The PDK used here is ASAP7 with modified .lib files: the timing, capacitance and power values were changed, while the .lef, .gds and wire RC files are unchanged. All results below are for the modified .lib, and differ from what the original PDK gives.

$ cat src/rtl/div_pkg.sv
// Shared definitions for the sequential restoring divider: default width,
// FSM state encoding and iteration counter sizing.
package div_pkg;

    localparam int DIV_WIDTH = 32;

    typedef enum logic [1:0] {
        IDLE = 2'd0,
        RUN  = 2'd1,
        DONE = 2'd2
    } div_state_t;

    // The counter must be able to hold WIDTH itself, not just WIDTH-1.
    function automatic int cnt_width(input int width);
        return $clog2(width + 1);
    endfunction

    localparam int DIV_CNT_W = cnt_width(DIV_WIDTH);

endpackage

$ cat src/rtl/div_step.sv
// One restoring shift-subtract step: shift the next dividend bit into the
// partial remainder, try the subtract, keep it only when it does not borrow.
module div_step #(
    parameter int WIDTH = div_pkg::DIV_WIDTH
) (
    input  logic [WIDTH:0]   rem,
    input  logic             in_bit,
    input  logic [WIDTH-1:0] divisor,
    output logic [WIDTH:0]   next_rem,
    output logic             q_bit
);

    logic [WIDTH:0] shifted;
    logic [WIDTH:0] diff;
    logic           borrow;

    // The remainder is always below the divisor, so its top bit stays zero.
    logic unused_rem_msb;
    assign unused_rem_msb = rem[WIDTH];

    always_comb begin
        shifted = {rem[WIDTH-1:0], in_bit};
        diff    = shifted - {1'b0, divisor};
        borrow  = diff[WIDTH];
        if (borrow) begin
            next_rem = shifted;
            q_bit    = 1'b0;
        end else begin
            next_rem = diff;
            q_bit    = 1'b1;
        end
    end

endmodule

$ cat src/rtl/seq_divider32.sv
// Sequential unsigned restoring divider, one quotient bit per clock.
// Optional feature macro: DIV_ZERO_FAST_EN (zero divisor finishes in one cycle).
module seq_divider32
    import div_pkg::*;
#(
    parameter int WIDTH = DIV_WIDTH
) (
    input  logic             clk,
    input  logic             rst,
    input  logic             start,
    input  logic [WIDTH-1:0] dividend,
    input  logic [WIDTH-1:0] divisor,
    output logic             busy,
    output logic             done,
    output logic [WIDTH-1:0] quotient,
    output logic [WIDTH-1:0] remainder,
    output logic             div_zero
);

    localparam int CNT_W = cnt_width(WIDTH);

    div_state_t       state;
    logic [WIDTH-1:0] q;
    logic [WIDTH-1:0] d;
    logic [WIDTH:0]   r;
    logic [CNT_W-1:0] count;
    logic [WIDTH:0]   r_next;
    logic             q_bit;

    div_step #(
        .WIDTH(WIDTH)
    ) u_step (
        .rem     (r),
        .in_bit  (q[WIDTH-1]),
        .divisor (d),
        .next_rem(r_next),
        .q_bit   (q_bit)
    );

`ifdef DIV_ZERO_FAST_EN
    logic zero_flag;

    always_ff @(posedge clk or posedge rst) begin
        if (rst) begin
            state     <= IDLE;
            q         <= '0;
            d         <= '0;
            r         <= '0;
            count     <= '0;
            busy      <= 1'b0;
            done      <= 1'b0;
            quotient  <= '0;
            remainder <= '0;
            div_zero  <= 1'b0;
            zero_flag <= 1'b0;
        end else begin
            done <= 1'b0;
            case (state)
                IDLE: begin
                    if (start) begin
                        d <= divisor;
                        // A zero divisor already knows its answer: all ones, remainder = dividend.
                        if (divisor == '0) begin
                            q         <= '1;
                            r         <= {1'b0, dividend};
                            count     <= '0;
                            zero_flag <= 1'b1;
                            state     <= DONE;
                        end else begin
                            q         <= dividend;
                            r         <= '0;
                            count     <= CNT_W'(WIDTH);
                            zero_flag <= 1'b0;
                            busy      <= 1'b1;
                            state     <= RUN;
                        end
                    end
                end
                RUN: begin
                    r     <= r_next;
                    q     <= {q[WIDTH-2:0], q_bit};
                    count <= count - 1'b1;
                    if (count == CNT_W'(1)) begin
                        busy  <= 1'b0;
                        state <= DONE;
                    end
                end
                DONE: begin
                    done      <= 1'b1;
                    quotient  <= q;
                    remainder <= r[WIDTH-1:0];
                    div_zero  <= zero_flag;
                    state     <= IDLE;
                end
                default: begin
                    busy  <= 1'b0;
                    state <= IDLE;
                end
            endcase
        end
    end
`else
    assign div_zero = 1'b0;

    always_ff @(posedge clk or posedge rst) begin
        if (rst) begin
            state     <= IDLE;
            q         <= '0;
            d         <= '0;
            r         <= '0;
            count     <= '0;
            busy      <= 1'b0;
            done      <= 1'b0;
            quotient  <= '0;
            remainder <= '0;
        end else begin
            done <= 1'b0;
            case (state)
                IDLE: begin
                    if (start) begin
                        q     <= dividend;
                        d     <= divisor;
                        r     <= '0;
                        count <= CNT_W'(WIDTH);
                        busy  <= 1'b1;
                        state <= RUN;
                    end
                end
                RUN: begin
                    r     <= r_next;
                    q     <= {q[WIDTH-2:0], q_bit};
                    count <= count - 1'b1;
                    if (count == CNT_W'(1)) begin
                        busy  <= 1'b0;
                        state <= DONE;
                    end
                end
                DONE: begin
                    done      <= 1'b1;
                    quotient  <= q;
                    remainder <= r[WIDTH-1:0];
                    state     <= IDLE;
                end
                default: begin
                    busy  <= 1'b0;
                    state <= IDLE;
                end
            endcase
        end
    end
`endif

endmodule

$ cat config.mk
export PLATFORM = asap7
export DESIGN_NAME = seq_divider32
export DESIGN_NICKNAME = d
export VERILOG_FILES = /design/src/rtl/div_pkg.sv /design/src/rtl/div_step.sv /design/src/rtl/seq_divider32.sv
export SDC_FILE = /design/constraint.sdc
export NUM_CORES = 1
export LEC_CHECK = 0
export ABC_AREA = 0
export BC_NLDM_LIB_FILES = /design/modified/asap7sc7p5t_AO_RVT_FF_nldm_211120.lib /design/modified/asap7sc7p5t_INVBUF_RVT_FF_nldm_220122.lib /design/modified/asap7sc7p5t_OA_RVT_FF_nldm_211120.lib /design/modified/asap7sc7p5t_SIMPLE_RVT_FF_nldm_211120.lib /design/modified/asap7sc7p5t_SEQ_RVT_FF_nldm_220123.lib
export BUFFER_PORTS_ARGS = -buffer_cell BUFx4_ASAP7_75t_R
export CAP_MARGIN = 20
export CORE_MARGIN = 1
export CORE_UTILIZATION = 55
export CORNER = BC
export DETAILED_ROUTE_END_ITERATION = 8
export HOLD_SLACK_MARGIN = 6.0
export PLACE_DENSITY = 0.87
export SLEW_MARGIN = 15
export SYNTH_ARGS = -nofsm -noshare
export SYNTH_HDL_FRONTEND = slang
export SYNTH_SLANG_ARGS = --single-unit
$ cat constraint.sdc
# times in ps, capacitances in fF
create_clock -name clk -period 480 [get_ports clk]
set_input_delay 24 -clock clk [delete_from_list [all_inputs] [get_ports clk]]
set_output_delay 24 -clock clk [all_outputs]
set_load 1 [all_outputs]
$ cat asap7_excerpts/config.mk
# Some lines of asap7/config.mk
# A value set with ?= is a default, which the design's own settings replace.
export DONT_USE_CELLS          = *x1p*_ASAP7* *xp*_ASAP7*
export DONT_USE_CELLS          += SDF* ICG*
export IO_PLACER_H             ?= M4
export IO_PLACER_V             ?= M5
export PLACE_DENSITY ?= 0.60
export MIN_ROUTING_LAYER       ?= M2
export MIN_CLK_ROUTING_LAYER   ?= M4
export MAX_ROUTING_LAYER       ?= M7
$ cat asap7_excerpts/tech.lef
# Some lines of asap7/lef/asap7_tech_1x_201209.lef
LAYER M2
  TYPE ROUTING ;
  DIRECTION HORIZONTAL ;
  WIDTH 0.018 ;
  PITCH 0.045 0.036 ;
END M2
LAYER M3
  TYPE ROUTING ;
  DIRECTION VERTICAL ;
  PITCH 0.036 ;
  WIDTH 0.018 ;
END M3
LAYER M4
  TYPE ROUTING ;
  DIRECTION HORIZONTAL ;
  PITCH 0.048 ;
  WIDTH 0.024 ;
END M4
LAYER M5
  TYPE ROUTING ;
  DIRECTION VERTICAL ;
  PITCH 0.048 ;
  WIDTH 0.024 ;
END M5
LAYER M6
  TYPE ROUTING ;
  DIRECTION HORIZONTAL ;
  PITCH 0.064 ;
  WIDTH 0.032 ;
END M6
LAYER M7
  TYPE ROUTING ;
  DIRECTION VERTICAL ;
  PITCH 0.064 ;
  WIDTH 0.032 ;
  TYPE ROUTING ;
  DIRECTION VERTICAL ;
END M7
# Some lines of asap7/lef/asap7sc7p5t_28_R_1x_220121a.lef
SITE asap7sc7p5t
  CLASS CORE ;
  SIZE 0.054 BY 0.270 ;
END asap7sc7p5t
$ cat asap7_excerpts/setRC.tcl
# Some lines of asap7/setRC.tcl
# kohm/um and fF/um, for estimates until the routed wires are extracted.
set_layer_rc -layer M2 -resistance 4.62311E-02 -capacitance 1.84542E-01
set_layer_rc -layer M3 -resistance 3.63251E-02 -capacitance 1.53955E-01
set_layer_rc -layer M4 -resistance 2.03083E-02 -capacitance 1.89434E-01
set_layer_rc -layer M5 -resistance 1.93005E-02 -capacitance 1.71593E-01
set_layer_rc -layer M6 -resistance 1.18619E-02 -capacitance 1.76146E-01
set_layer_rc -layer M7 -resistance 1.25311E-02 -capacitance 1.47030E-01
set_wire_rc -signal -resistance 3.23151E-02 -capacitance 1.73323E-01
set_wire_rc -clock -resistance 5.13971E-02 -capacitance 1.44549E-01
$ cat asap7_excerpts/modified/cells.lib
/* modified .lib: these are not the original PDK's values */
/* Excerpt of the modified library that the flow read. It holds, for a selection of cell families,
   the type with the most instances after synthesis. It also covers part of the worst setup path
   after layout. Some of that path's arcs have their delay table, with only the index points near
   the path's slews and loads. Where several tables fit an arc's edges, the slowest sets its delay;
   tables that set no delay on this path are left out. Further tables are examples, with their first
   few index points only. All files have the units and conditions of the first. Everything else is
   left out. */
/* /design/modified/asap7sc7p5t_AO_RVT_FF_nldm_211120.lib (modified) */
library (asap7sc7p5t_AO_RVT_FF_nldm_211120) {
  delay_model : table_lookup;
  capacitive_load_unit (1,ff);
  leakage_power_unit : "1pW";
  time_unit : "1ps";
  voltage_unit : "1V";
  nom_voltage : 0.77;
  lu_table_template (delay_template_7x7_x1) {
    variable_1 : input_net_transition;
    variable_2 : total_output_net_capacitance;
  }
  cell (AO21x1_ASAP7_75t_R) {
    area : 0.08748;
    leakage_power () {
      value : 45.1083;
    }
    pin (Y) {
      direction : output;
      function : "(A1 * A2) + (B)";
    }
    pin (A1) {
      direction : input;
      capacitance : 0.601408;
      rise_capacitance : 0.601408;
      fall_capacitance : 0.593249;
    }
    pin (A2) {
      direction : input;
      capacitance : 0.615148;
      rise_capacitance : 0.615148;
      fall_capacitance : 0.614981;
    }
    pin (B) {
      direction : input;
      capacitance : 0.615429;
      rise_capacitance : 0.608013;
      fall_capacitance : 0.615429;
    }
  }
  cell (AOI221x1_ASAP7_75t_R) {
    area : 0.20412;
    pin (Y) {
      direction : output;
      function : "(!A1 * !B1 * !C) + (!A1 * !B2 * !C) + (!A2 * !B1 * !C) + (!A2 * !B2 * !C)";
      timing () {
        related_pin : "B1";
        timing_sense : negative_unate;
        timing_type : combinational;
        when : "(A1 * !A2 * B2 * !C)";
        cell_rise (delay_template_7x7_x1) {
          index_1 ("5, 10, 20");
          index_2 ("5.76, 11.52");
          values ( \
            "17.2326, 30.2618", \
            "17.974, 31.0124", \
            "19.4069, 32.434" \
          );
        }
      }
    }
    pin (A1) {
      direction : input;
      capacitance : 0.946393;
      rise_capacitance : 0.929844;
      fall_capacitance : 0.946393;
    }
    pin (A2) {
      direction : input;
      capacitance : 0.901818;
      rise_capacitance : 0.892137;
      fall_capacitance : 0.901818;
    }
    pin (B1) {
      direction : input;
      capacitance : 0.948716;
      rise_capacitance : 0.933595;
      fall_capacitance : 0.948716;
    }
    pin (B2) {
      direction : input;
      capacitance : 0.909082;
      rise_capacitance : 0.90011;
      fall_capacitance : 0.909082;
    }
    pin (C) {
      direction : input;
      capacitance : 0.924741;
      rise_capacitance : 0.924741;
      fall_capacitance : 0.923601;
    }
  }
}
/* /design/modified/asap7sc7p5t_INVBUF_RVT_FF_nldm_220122.lib (modified) */
library (asap7sc7p5t_INVBUF_RVT_FF_nldm_211120) {
  lu_table_template (delay_template_7x7_x1) {
    variable_1 : input_net_transition;
    variable_2 : total_output_net_capacitance;
  }
  cell (BUFx2_ASAP7_75t_R) {
    area : 0.0729;
    leakage_power () {
      value : 57.4059;
    }
    pin (Y) {
      direction : output;
      function : "A";
      timing () {
        related_pin : "A";
        timing_sense : positive_unate;
        timing_type : combinational;
        cell_rise (delay_template_7x7_x1) {
          index_1 ("5, 10");
          index_2 ("1.44, 2.88");
          values ( \
            "8.21312, 9.69331", \
            "9.2, 10.6764" \
          );
        }
      }
    }
    pin (A) {
      direction : input;
      capacitance : 0.675139;
      rise_capacitance : 0.675139;
      fall_capacitance : 0.674746;
    }
  }
  cell (INVx1_ASAP7_75t_R) {
    area : 0.04374;
    leakage_power () {
      value : 26.4191;
    }
    pin (Y) {
      direction : output;
      function : "!A";
      timing () {
        related_pin : "A";
        timing_sense : negative_unate;
        timing_type : combinational;
        cell_rise (delay_template_7x7_x1) {
          index_1 ("10, 20, 40");
          index_2 ("1.44, 2.88");
          values ( \
            "5.26345, 7.55292", \
            "6.93276, 9.64458", \
            "9.23172, 12.8644" \
          );
        }
      }
    }
    pin (A) {
      direction : input;
      capacitance : 0.943528;
      rise_capacitance : 0.943476;
      fall_capacitance : 0.943528;
    }
  }
}
/* /design/modified/asap7sc7p5t_OA_RVT_FF_nldm_211120.lib (modified) */
library (asap7sc7p5t_OA_RVT_FF_nldm_211120) {
  lu_table_template (delay_template_7x7_x1) {
    variable_1 : input_net_transition;
    variable_2 : total_output_net_capacitance;
  }
  power_lut_template (power_template_7x7_x1) {
    variable_1 : input_transition_time;
    variable_2 : total_output_net_capacitance;
  }
  cell (OA211x2_ASAP7_75t_R) {
    area : 0.11664;
    pin (Y) {
      direction : output;
      function : "(A1 * B * C) + (A2 * B * C)";
      timing () {
        related_pin : "A2";
        timing_sense : positive_unate;
        timing_type : combinational;
        cell_fall (delay_template_7x7_x1) {
          index_1 ("5, 10, 20");
          index_2 ("1.44, 2.88");
          values ( \
            "13.3571, 15.0355", \
            "14.1345, 15.8062", \
            "15.97, 17.6419" \
          );
        }
      }
    }
    pin (A1) {
      direction : input;
      capacitance : 0.752221;
      rise_capacitance : 0.745928;
      fall_capacitance : 0.752221;
    }
    pin (A2) {
      direction : input;
      capacitance : 0.792882;
      rise_capacitance : 0.792393;
      fall_capacitance : 0.792882;
    }
    pin (B) {
      direction : input;
      capacitance : 0.607454;
      rise_capacitance : 0.607454;
      fall_capacitance : 0.598104;
    }
    pin (C) {
      direction : input;
      capacitance : 0.621693;
      rise_capacitance : 0.621693;
      fall_capacitance : 0.610407;
    }
  }
  cell (OA21x2_ASAP7_75t_R) {
    area : 0.10206;
    leakage_power () {
      value : 58.0126;
    }
    pin (Y) {
      direction : output;
      function : "(A1 * B) + (A2 * B)";
      internal_power () {
        related_pin : "B";
        when : "(!A1 * A2)";
        rise_power (power_template_7x7_x1) {
          index_1 ("5, 10, 20");
          index_2 ("1.44, 2.88, 5.76");
          values ( \
            "0.254265, 0.266032, 0.279144", \
            "0.247356, 0.258342, 0.272151", \
            "0.241786, 0.249648, 0.25449" \
          );
        }
      }
    }
    pin (A1) {
      direction : input;
      capacitance : 0.859516;
      rise_capacitance : 0.848067;
      fall_capacitance : 0.859516;
    }
    pin (A2) {
      direction : input;
      capacitance : 0.901401;
      rise_capacitance : 0.901401;
      fall_capacitance : 0.901305;
    }
    pin (B) {
      direction : input;
      capacitance : 0.884486;
      rise_capacitance : 0.884486;
      fall_capacitance : 0.87466;
    }
  }
}
/* /design/modified/asap7sc7p5t_SIMPLE_RVT_FF_nldm_211120.lib (modified) */
library (asap7sc7p5t_SIMPLE_RVT_FF_nldm_250407) {
  lu_table_template (delay_template_7x7) {
    variable_1 : input_net_transition;
    variable_2 : total_output_net_capacitance;
  }
  power_lut_template (power_template_7x7) {
    variable_1 : input_transition_time;
    variable_2 : total_output_net_capacitance;
  }
  cell (AND2x2_ASAP7_75t_R) {
    area : 0.08748;
    cell_leakage_power : 74.0255;
    leakage_power () {
      value : 74.0255;
    }
    pin (Y) {
      direction : output;
      function : "(A * B)";
      timing () {
        related_pin : "A";
        timing_sense : positive_unate;
        timing_type : combinational;
        cell_rise (delay_template_7x7) {
          index_1 ("80, 160");
          index_2 ("1.44, 2.88");
          values ( \
            "15.368, 17.1197", \
            "17.949, 19.818" \
          );
        }
      }
    }
    pin (A) {
      direction : input;
      capacitance : 0.678632;
      rise_capacitance : 0.678632;
      fall_capacitance : 0.665083;
    }
    pin (B) {
      direction : input;
      capacitance : 0.692413;
      rise_capacitance : 0.691367;
      fall_capacitance : 0.692413;
    }
  }
  cell (FAx1_ASAP7_75t_R) {
    area : 0.20412;
    pin (CON) {
      direction : output;
      function : "(!A * !B) + (!A * !CI) + (!B * !CI)";
      timing () {
        related_pin : "CI";
        timing_sense : negative_unate;
        timing_type : combinational;
        when : "(A * !B)";
        cell_fall (delay_template_7x7) {
          index_1 ("5, 10");
          index_2 ("1.44, 2.88, 5.76");
          values ( \
            "7.85646, 11.1881, 17.7719", \
            "8.6814, 12.0288, 18.6263" \
          );
        }
      }
    }
    pin (SN) {
      direction : output;
      function : "(A * B * !CI) + (A * !B * CI) + (!A * B * CI) + (!A * !B * !CI)";
    }
    pin (A) {
      direction : input;
      capacitance : 1.98198;
      rise_capacitance : 1.98198;
      fall_capacitance : 1.98016;
    }
    pin (B) {
      direction : input;
      capacitance : 2.17472;
      rise_capacitance : 2.17155;
      fall_capacitance : 2.17472;
    }
    pin (CI) {
      direction : input;
      capacitance : 1.60175;
      rise_capacitance : 1.59957;
      fall_capacitance : 1.60175;
    }
  }
  cell (MAJx2_ASAP7_75t_R) {
    area : 0.13122;
    cell_leakage_power : 75.4583;
    leakage_power () {
      value : 75.4583;
    }
    pin (Y) {
      direction : output;
      function : "(A * B) + (A * C) + (B * C)";
    }
    pin (A) {
      direction : input;
      capacitance : 0.640286;
      rise_capacitance : 0.640286;
      fall_capacitance : 0.63999;
    }
    pin (B) {
      direction : input;
      capacitance : 1.21318;
      rise_capacitance : 1.20246;
      fall_capacitance : 1.21318;
    }
    pin (C) {
      direction : input;
      capacitance : 1.04475;
      rise_capacitance : 1.04227;
      fall_capacitance : 1.04475;
    }
  }
  cell (NAND2x1_ASAP7_75t_R) {
    area : 0.08748;
    cell_leakage_power : 70.8321;
    leakage_power () {
      value : 70.8321;
    }
    pin (Y) {
      direction : output;
      function : "(!A) + (!B)";
      timing () {
        related_pin : "A";
        timing_sense : negative_unate;
        timing_type : combinational;
        cell_rise (delay_template_7x7) {
          index_1 ("5, 10, 20");
          index_2 ("0.72, 1.44");
          values ( \
            "6.5917, 8.29362", \
            "7.98488, 9.69697", \
            "10.4502, 12.4873" \
          );
        }
      }
      internal_power () {
        related_pin : "B";
        rise_power (power_template_7x7) {
          index_1 ("5, 10, 20");
          index_2 ("0.72, 1.44, 2.88");
          values ( \
            "0.243452, 0.266172, 0.28696", \
            "0.222043, 0.241755, 0.264682", \
            "0.214474, 0.226266, 0.242087" \
          );
        }
      }
    }
    pin (A) {
      direction : input;
      capacitance : 1.51057;
      rise_capacitance : 1.51057;
      fall_capacitance : 1.46343;
    }
    pin (B) {
      direction : input;
      capacitance : 1.51277;
      rise_capacitance : 1.51052;
      fall_capacitance : 1.51277;
    }
  }
  cell (NOR2x1_ASAP7_75t_R) {
    area : 0.08748;
    cell_leakage_power : 33.0285;
    leakage_power () {
      value : 33.0285;
    }
    pin (Y) {
      direction : output;
      function : "(!A * !B)";
      timing () {
        related_pin : "A";
        timing_sense : negative_unate;
        timing_type : combinational;
        cell_rise (delay_template_7x7) {
          index_1 ("5, 10");
          index_2 ("0.72, 1.44, 2.88");
          values ( \
            "5.14832, 6.5817, 9.3852", \
            "6.07307, 7.5522, 10.3697" \
          );
        }
      }
    }
    pin (A) {
      direction : input;
      capacitance : 1.50343;
      rise_capacitance : 1.4528;
      fall_capacitance : 1.50343;
    }
    pin (B) {
      direction : input;
      capacitance : 1.52378;
      rise_capacitance : 1.52378;
      fall_capacitance : 1.52108;
    }
  }
  cell (OR3x1_ASAP7_75t_R) {
    area : 0.08748;
    cell_leakage_power : 42.2279;
    leakage_power () {
      value : 42.2279;
    }
    pin (Y) {
      direction : output;
      function : "(A) + (B) + (C)";
      timing () {
        related_pin : "B";
        timing_sense : positive_unate;
        timing_type : combinational;
        cell_rise (delay_template_7x7) {
          index_1 ("20, 40, 80, 160");
          index_2 ("1.44, 2.88");
          values ( \
            "11.0221, 13.7067", \
            "12.8938, 15.5824", \
            "15.2102, 17.8949", \
            "17.7689, 20.5061" \
          );
        }
      }
    }
    pin (A) {
      direction : input;
      capacitance : 0.627547;
      rise_capacitance : 0.627547;
      fall_capacitance : 0.626368;
    }
    pin (B) {
      direction : input;
      capacitance : 0.58866;
      rise_capacitance : 0.577402;
      fall_capacitance : 0.58866;
    }
    pin (C) {
      direction : input;
      capacitance : 0.620417;
      rise_capacitance : 0.607836;
      fall_capacitance : 0.620417;
    }
  }
  cell (TIEHIx1_ASAP7_75t_R) {
    area : 0.04374;
    cell_leakage_power : 0.536205;
    leakage_power () {
      value : 0.536205;
    }
    pin (H) {
      direction : output;
      function : "1";
    }
  }
  cell (XNOR2x1_ASAP7_75t_R) {
    area : 0.17496;
    pin (Y) {
      direction : output;
      function : "(A * B) + (!A * !B)";
      timing () {
        related_pin : "B";
        timing_sense : positive_unate;
        timing_type : combinational;
        when : "A";
        cell_rise (delay_template_7x7) {
          index_1 ("5, 10");
          index_2 ("0.72, 1.44");
          values ( \
            "12.7468, 14.0337", \
            "13.5703, 14.8533" \
          );
        }
      }
    }
    pin (A) {
      direction : input;
      capacitance : 2.03428;
      rise_capacitance : 1.98026;
      fall_capacitance : 2.03428;
    }
    pin (B) {
      direction : input;
      capacitance : 2.05608;
      rise_capacitance : 2.03879;
      fall_capacitance : 2.05608;
    }
  }
  cell (XNOR2x2_ASAP7_75t_R) {
    area : 0.16038;
    cell_leakage_power : 112.686;
    leakage_power () {
      value : 112.686;
    }
    pin (Y) {
      direction : output;
      function : "(A * B) + (!A * !B)";
    }
    pin (A) {
      direction : input;
      capacitance : 1.30951;
      rise_capacitance : 1.30175;
      fall_capacitance : 1.30951;
    }
    pin (B) {
      direction : input;
      capacitance : 1.22735;
      rise_capacitance : 1.22735;
      fall_capacitance : 1.11104;
    }
  }
}
/* /design/modified/asap7sc7p5t_SEQ_RVT_FF_nldm_220123.lib (modified) */
library (asap7sc7p5t_SEQ_RVT_FF_nldm_220123) {
  lu_table_template (delay_template_7x7) {
    variable_1 : input_net_transition;
    variable_2 : total_output_net_capacitance;
  }
  power_lut_template (passive_power_template_7x1) {
    variable_1 : input_transition_time;
  }
  cell (DFFASRHQNx1_ASAP7_75t_R) {
    area : 0.37908;
    leakage_power () {
      value : 156.35;
    }
    pin (QN) {
      direction : output;
      function : "IQN";
      timing () {
        related_pin : "CLK";
        timing_sense : non_unate;
        timing_type : rising_edge;
        cell_fall (delay_template_7x7) {
          index_1 ("10, 20, 40");
          index_2 ("2.88, 5.76");
          values ( \
            "33.3232, 39.9682", \
            "35.2584, 41.9037", \
            "38.1133, 44.764" \
          );
        }
      }
    }
    pin (CLK) {
      direction : input;
      capacitance : 0.548436;
      rise_capacitance : 0.548436;
      fall_capacitance : 0.548224;
      internal_power () {
        when : "(!D * !RESETN * !SETN * !QN)";
        rise_power (passive_power_template_7x1) {
          index_1 ("5, 10, 20");
          values ( \
            "0.324465, 0.31977, 0.315223" \
          );
        }
      }
    }
    pin (D) {
      direction : input;
      capacitance : 0.679538;
      rise_capacitance : 0.679538;
      fall_capacitance : 0.676357;
    }
    pin (RESETN) {
      direction : input;
      capacitance : 0.875171;
      rise_capacitance : 0.875171;
      fall_capacitance : 0.87233;
    }
    pin (SETN) {
      direction : input;
      capacitance : 1.26926;
      rise_capacitance : 1.2667;
      fall_capacitance : 1.26926;
    }
    ff (IQN,IQNN) {
      clear : "!SETN";
      clocked_on : "CLK";
      next_state : "!D";
      preset : "!RESETN";
    }
  }
}
# results with the modified .lib
The excerpt's cells in the synthesized netlist
Instances and area
  DFFASRHQNx1: number 170, total area 64.444 µm²
  INVx1: number 120, total area 5.249 µm²
  OA21x2: number 114, total area 11.635 µm²
  NAND2x1: number 97, total area 8.486 µm²
  AND2x2: number 60, total area 5.249 µm²
  BUFx2: number 57, total area 4.155 µm²
  AO21x1: number 51, total area 4.461 µm²
  OA211x2: number 46, total area 5.365 µm²
  OR3x1: number 45, total area 3.937 µm²
  XNOR2x2: number 41, total area 6.576 µm²
  MAJx2: number 19, total area 2.493 µm²
  XNOR2x1: number 10, total area 1.750 µm²
  NOR2x1: number 7, total area 0.612 µm²
  AOI221x1: number 1, total area 0.204 µm²
  FAx1: number 1, total area 0.204 µm²
  TIEHIx1: number 1, total area 0.044 µm²
  types not in the excerpt (25): number 195, total area 24.378 µm²
  all cells: number 1035, total area 149.241 µm²

Cell delays on the worst setup path of the routed design
Loads are pin plus wire capacitance. Wire resistance can move a delay away from a plain table lookup.
Start of the path
  path kind: reg2reg
  clock arrival at the launching flip-flop: 42.0 ps
Arcs
  DFFASRHQNx1: arc CLK to QN, edges rise to fall, input wire delay 0.0 ps, slew at the input 10.2 ps, load 2.93 fF, arc delay 33.4 ps, arrival at the output 75.4 ps
  INVx1: arc A to Y, edges fall to rise, input wire delay 0.2 ps, slew at the input 19.0 ps, load 2.45 fF, arc delay 8.5 ps, arrival at the output 84.1 ps
  AND2x2: arc B to Y, edges rise to rise, input wire delay 0.3 ps, slew at the input 11.6 ps, load 1.72 fF, arc delay 11.1 ps, arrival at the output 95.5 ps
  FAx1: arc CI to CON, edges rise to fall, input wire delay 0.1 ps, slew at the input 6.3 ps, load 2.90 fF, arc delay 11.4 ps, arrival at the output 106.9 ps
  MAJx2: arc C to Y, edges fall to fall, input wire delay 0.2 ps, slew at the input 20.9 ps, load 2.41 fF, arc delay 13.9 ps, arrival at the output 121.0 ps
  OA211x2: arc A2 to Y, edges fall to fall, input wire delay 0.3 ps, slew at the input 7.0 ps, load 1.19 fF, arc delay 13.3 ps, arrival at the output 134.7 ps
  OR2x6: arc A to Y, edges fall to fall, input wire delay 0.1 ps, slew at the input 6.3 ps, load 4.27 fF, arc delay 12.9 ps, arrival at the output 147.7 ps
  AOI221x1: arc B1 to Y, edges fall to rise, input wire delay 1.1 ps, slew at the input 7.5 ps, load 7.33 fF, arc delay 20.7 ps, arrival at the output 169.4 ps
  OR3x1: arc B to Y, edges rise to rise, input wire delay 1.1 ps, slew at the input 43.2 ps, load 1.96 fF, arc delay 14.0 ps, arrival at the output 184.5 ps
  AO211x2: arc A1 to Y, edges rise to rise, input wire delay 0.1 ps, slew at the input 10.0 ps, load 59.64 fF, arc delay 53.6 ps, arrival at the output 238.2 ps
  AND2x2: arc A to Y, edges rise to rise, input wire delay 14.1 ps, slew at the input 126.6 ps, load 2.07 fF, arc delay 17.6 ps, arrival at the output 269.9 ps
  XNOR2x1: arc B to Y, edges rise to rise, input wire delay 0.1 ps, slew at the input 8.3 ps, load 0.76 fF, arc delay 13.3 ps, arrival at the output 283.3 ps
  AO32x1: arc A3 to Y, edges rise to rise, input wire delay 0.1 ps, slew at the input 13.2 ps, load 0.73 fF, arc delay 10.9 ps, arrival at the output 294.3 ps
End of the path
  data arrival time: 294.4 ps
  data required time: 511.4 ps
  setup slack: 217.0 ps

# results with the modified .lib
==> results.tsv <==
metric	value	unit
crit path DAT	294	ps
fin crit share	54.8	%
Layout Nets	1467	
number of synthesized register bits	170	
crit-path max FO	44	
Initial DRC Count	407	
Rows	60	
die height	18.5	um
TritonCTS clock tree	done	
Longest Clk Path Bufs	2	
core area	266	um^2
CTS resizes	0	
share of cells above drive strength 1	42.5	%
area share of the largest cell type after synthesis	43.2	%
Clk pwr share	16.2	%
Global Route Usage Sum	11.1	%
slew at the pin closest to its max-slew limit	172	ps
fill count	1236	
top cells by count, synth	DFFASRHQNx1 (170), INVx1 (120), OA21x2 (114), NAND2x1 (97), AND2x2 (60)	
Setup Buffers After CTS	0	
Worst slew margin	46.4	%
grt total ovfl	0	
cell with the most instances after synthesis	DFFASRHQNx1	
Sw Share	41.0	%
Final min period	263	ps
register area share after synthesis	43.2	%
DPL Wire Length	2160	um
status	completed	
Total Wirelength	3160	um
Setup crit end kind	flop	
die area	341	um^2
post-route cell area	184	um^2
Final Wtd Congestion	0.564	
diodes inserted	0	
GRT M4 Usage	2.75	%
vias in the first global route	10072	
# clock sinks	170	
number of max-cap violations	0	
Final Hold Viols	0	
Slew Viols, Final	0	
Clock Skews	4.13	ps
multi-input logic area	74.0	um^2
synth warn	1	
total negative slack	0	ps
largest net degree at the start of global routing	57	
RSZ-0062 raised after global routing	no	
Final setup viols	0	
depth of the CTS H-tree	4	
clock root cell	BUFx4	
Req. time, crit path	511	ps
Gate Count Post-Synth	1035	
startpoint types	flop	
Top Usage Layer GRT	M2	
HP Class	in2reg	
cts bufs inserted	17	
clk slew on worst S/H paths	11	ps
Comb power frac	53.5	%
Async SR Flop Fraction	100	%
Final ANT Viol Nets	0	
vias per cell	7.30	
DRC viols	0	
vias	11182	
Leak	0.0709	uW
M2 Resource Use GR	26.7	%
first-pass GRT wire length	5020	um
I/O pins	134	
Post-DP Area	169	um^2
Reg area	64.4	um^2
first drt pass iteration count	4	
grt M3 use	22.6	%
fmax	3800	MHz
synthesized area	149	um^2
Yosys cell types	41	
Primary FF master, synth	DFFASRHQNx1	
clock latency on the worst-skew pair	43	ps
cell accounting for the most synthesized area	DFFASRHQNx1	
Die X	18.5	um
Mapped Avg Cell Area	0.144	um^2
wire per inst	2.06	um
IO buf count	132	
Flop pwr share	30.4	%
power per cell area	19400	nW/um^2
main area contributors after synthesis	DFFASRHQNx1 (43%), OA21x2 (7.8%), NAND2x1 (5.7%)	
Int Pwr	2110	uW
Worst VDD drop	8.99	mV
area grow syn2layout	23.4	%
Starting Density	56.1	%
P_sw	1470	uW
crit path kind	reg2reg	
## power by group through the flow
stage               clock network, uW  logic [uW]  registers [uW]
floorplan                           0        1710            1020
global placement                    0        1840            1090
detailed placement                  0        1870            1090
CTS                               581        1900            1090
global route                      595        1980            1100
finish                            578        1910            1090
## registers in the layout, indices dropped and copies added, names as in the netlist
name / cells
busy: 1
count: 6
d: 32
done: 1
q: 32
quotient: 32
r: 32
remainder: 32
state: 2
## cell type report
type                    instances  share of cell area [%]
flip-flops and latches        170                    35.0
tie cells                     171                    4.06
well taps                     120                    1.90
inverters                     120                    2.86
clock inverters                12                    1.48
repair buffers                243                    12.0
clock buffers                  20                    2.54
multi-input cells             676                    40.2
## worst paths after layout
check	slack, ps	cells past startpoint	end	start
worst max register to register	217	12	r[11]	d[0]
worst min register to register	30	1	q[7]	q[7]
min in group asynchronous	9	4	remainder[31]	rst
worst max-delay path	217	12	r[11]	d[0]
worst min-delay path	7	4	d[25]	divisor[25]
max in group asynchronous	391	5	r[13]	rst
## timing repair
| item | CTS | global route |
|---|---|---|
| hold endpoints to repair | 82 | 10 |
| setup endpoints to repair | 0 | 0 |
| hold buffers | 92 | 10 |
## placed cells by master (no fill, tap or decap), drive strengths merged, types with 34 or more instances in the layout
master     Yosys  routed
AND2          62      62
AO32          34      34
OA21         114     114
INV          120     126
OA211         46      46
BUF           67     263
XNOR2         51      51
DFFASRHQN    170     170
AO21          51      51
TIEHI          1     170
OR3           45      45
NAND2         97      97
AOI21         36      36
## cell families after synthesis
| kind of cell | Yosys count | share of synthesized area (%) |
|---|---|---|
| adder cells (fa/ha/maj) | 20 | 1.81 |
| AO/OA/AOI/OAI | 318 | 23.6 |
| flip-flops | 170 | 43.2 |
| buffers and inverters | 187 | 7.24 |
| AND/OR/NAND/NOR | 275 | 17.3 |
| XOR/XNOR | 63 | 6.87 |
| other | 2 | 0.0586 |
## per-stage QoR
step	power, uW	setup slack [ps]	cells	hold slack, ps	utilization (%)
2_1_floorplan	2720	242	1204	26.0	-
3_3_place_gp	2930	216	1396	29.0	63.5
3_5_place_dp	2960	225	1398	29.5	63.7
4_1_cts	3570	221	1522	6.16	69.0
5_1_grt	3670	212	1532	6.06	69.3
6_report	3580	217	1532	7.25	69.3
## critical path, cell delays in order (launching register included)
cell         delay [ps]
DFFASRHQNx1          33
INVx1                 9
AND2x2               11
FAx1                 11
MAJx2                14
OA211x2              13
OR2x6                13
AOI221x1             21
OR3x1                14
AO211x2              54
AND2x2               18
XNOR2x1              13
AO32x1               11
## metal layers
layer  wire length, um  part of all wire, %  vias to the layer above
M1                   -                    -                     4055
M2                1060                   34                     6118
M3                1600                   51                      908
M4                 416                   13                       99
M5                  86                  2.7                        2
M6                   0                    0                        0
M7                   0                    0                        -
(Power assumes the default switching activity.)
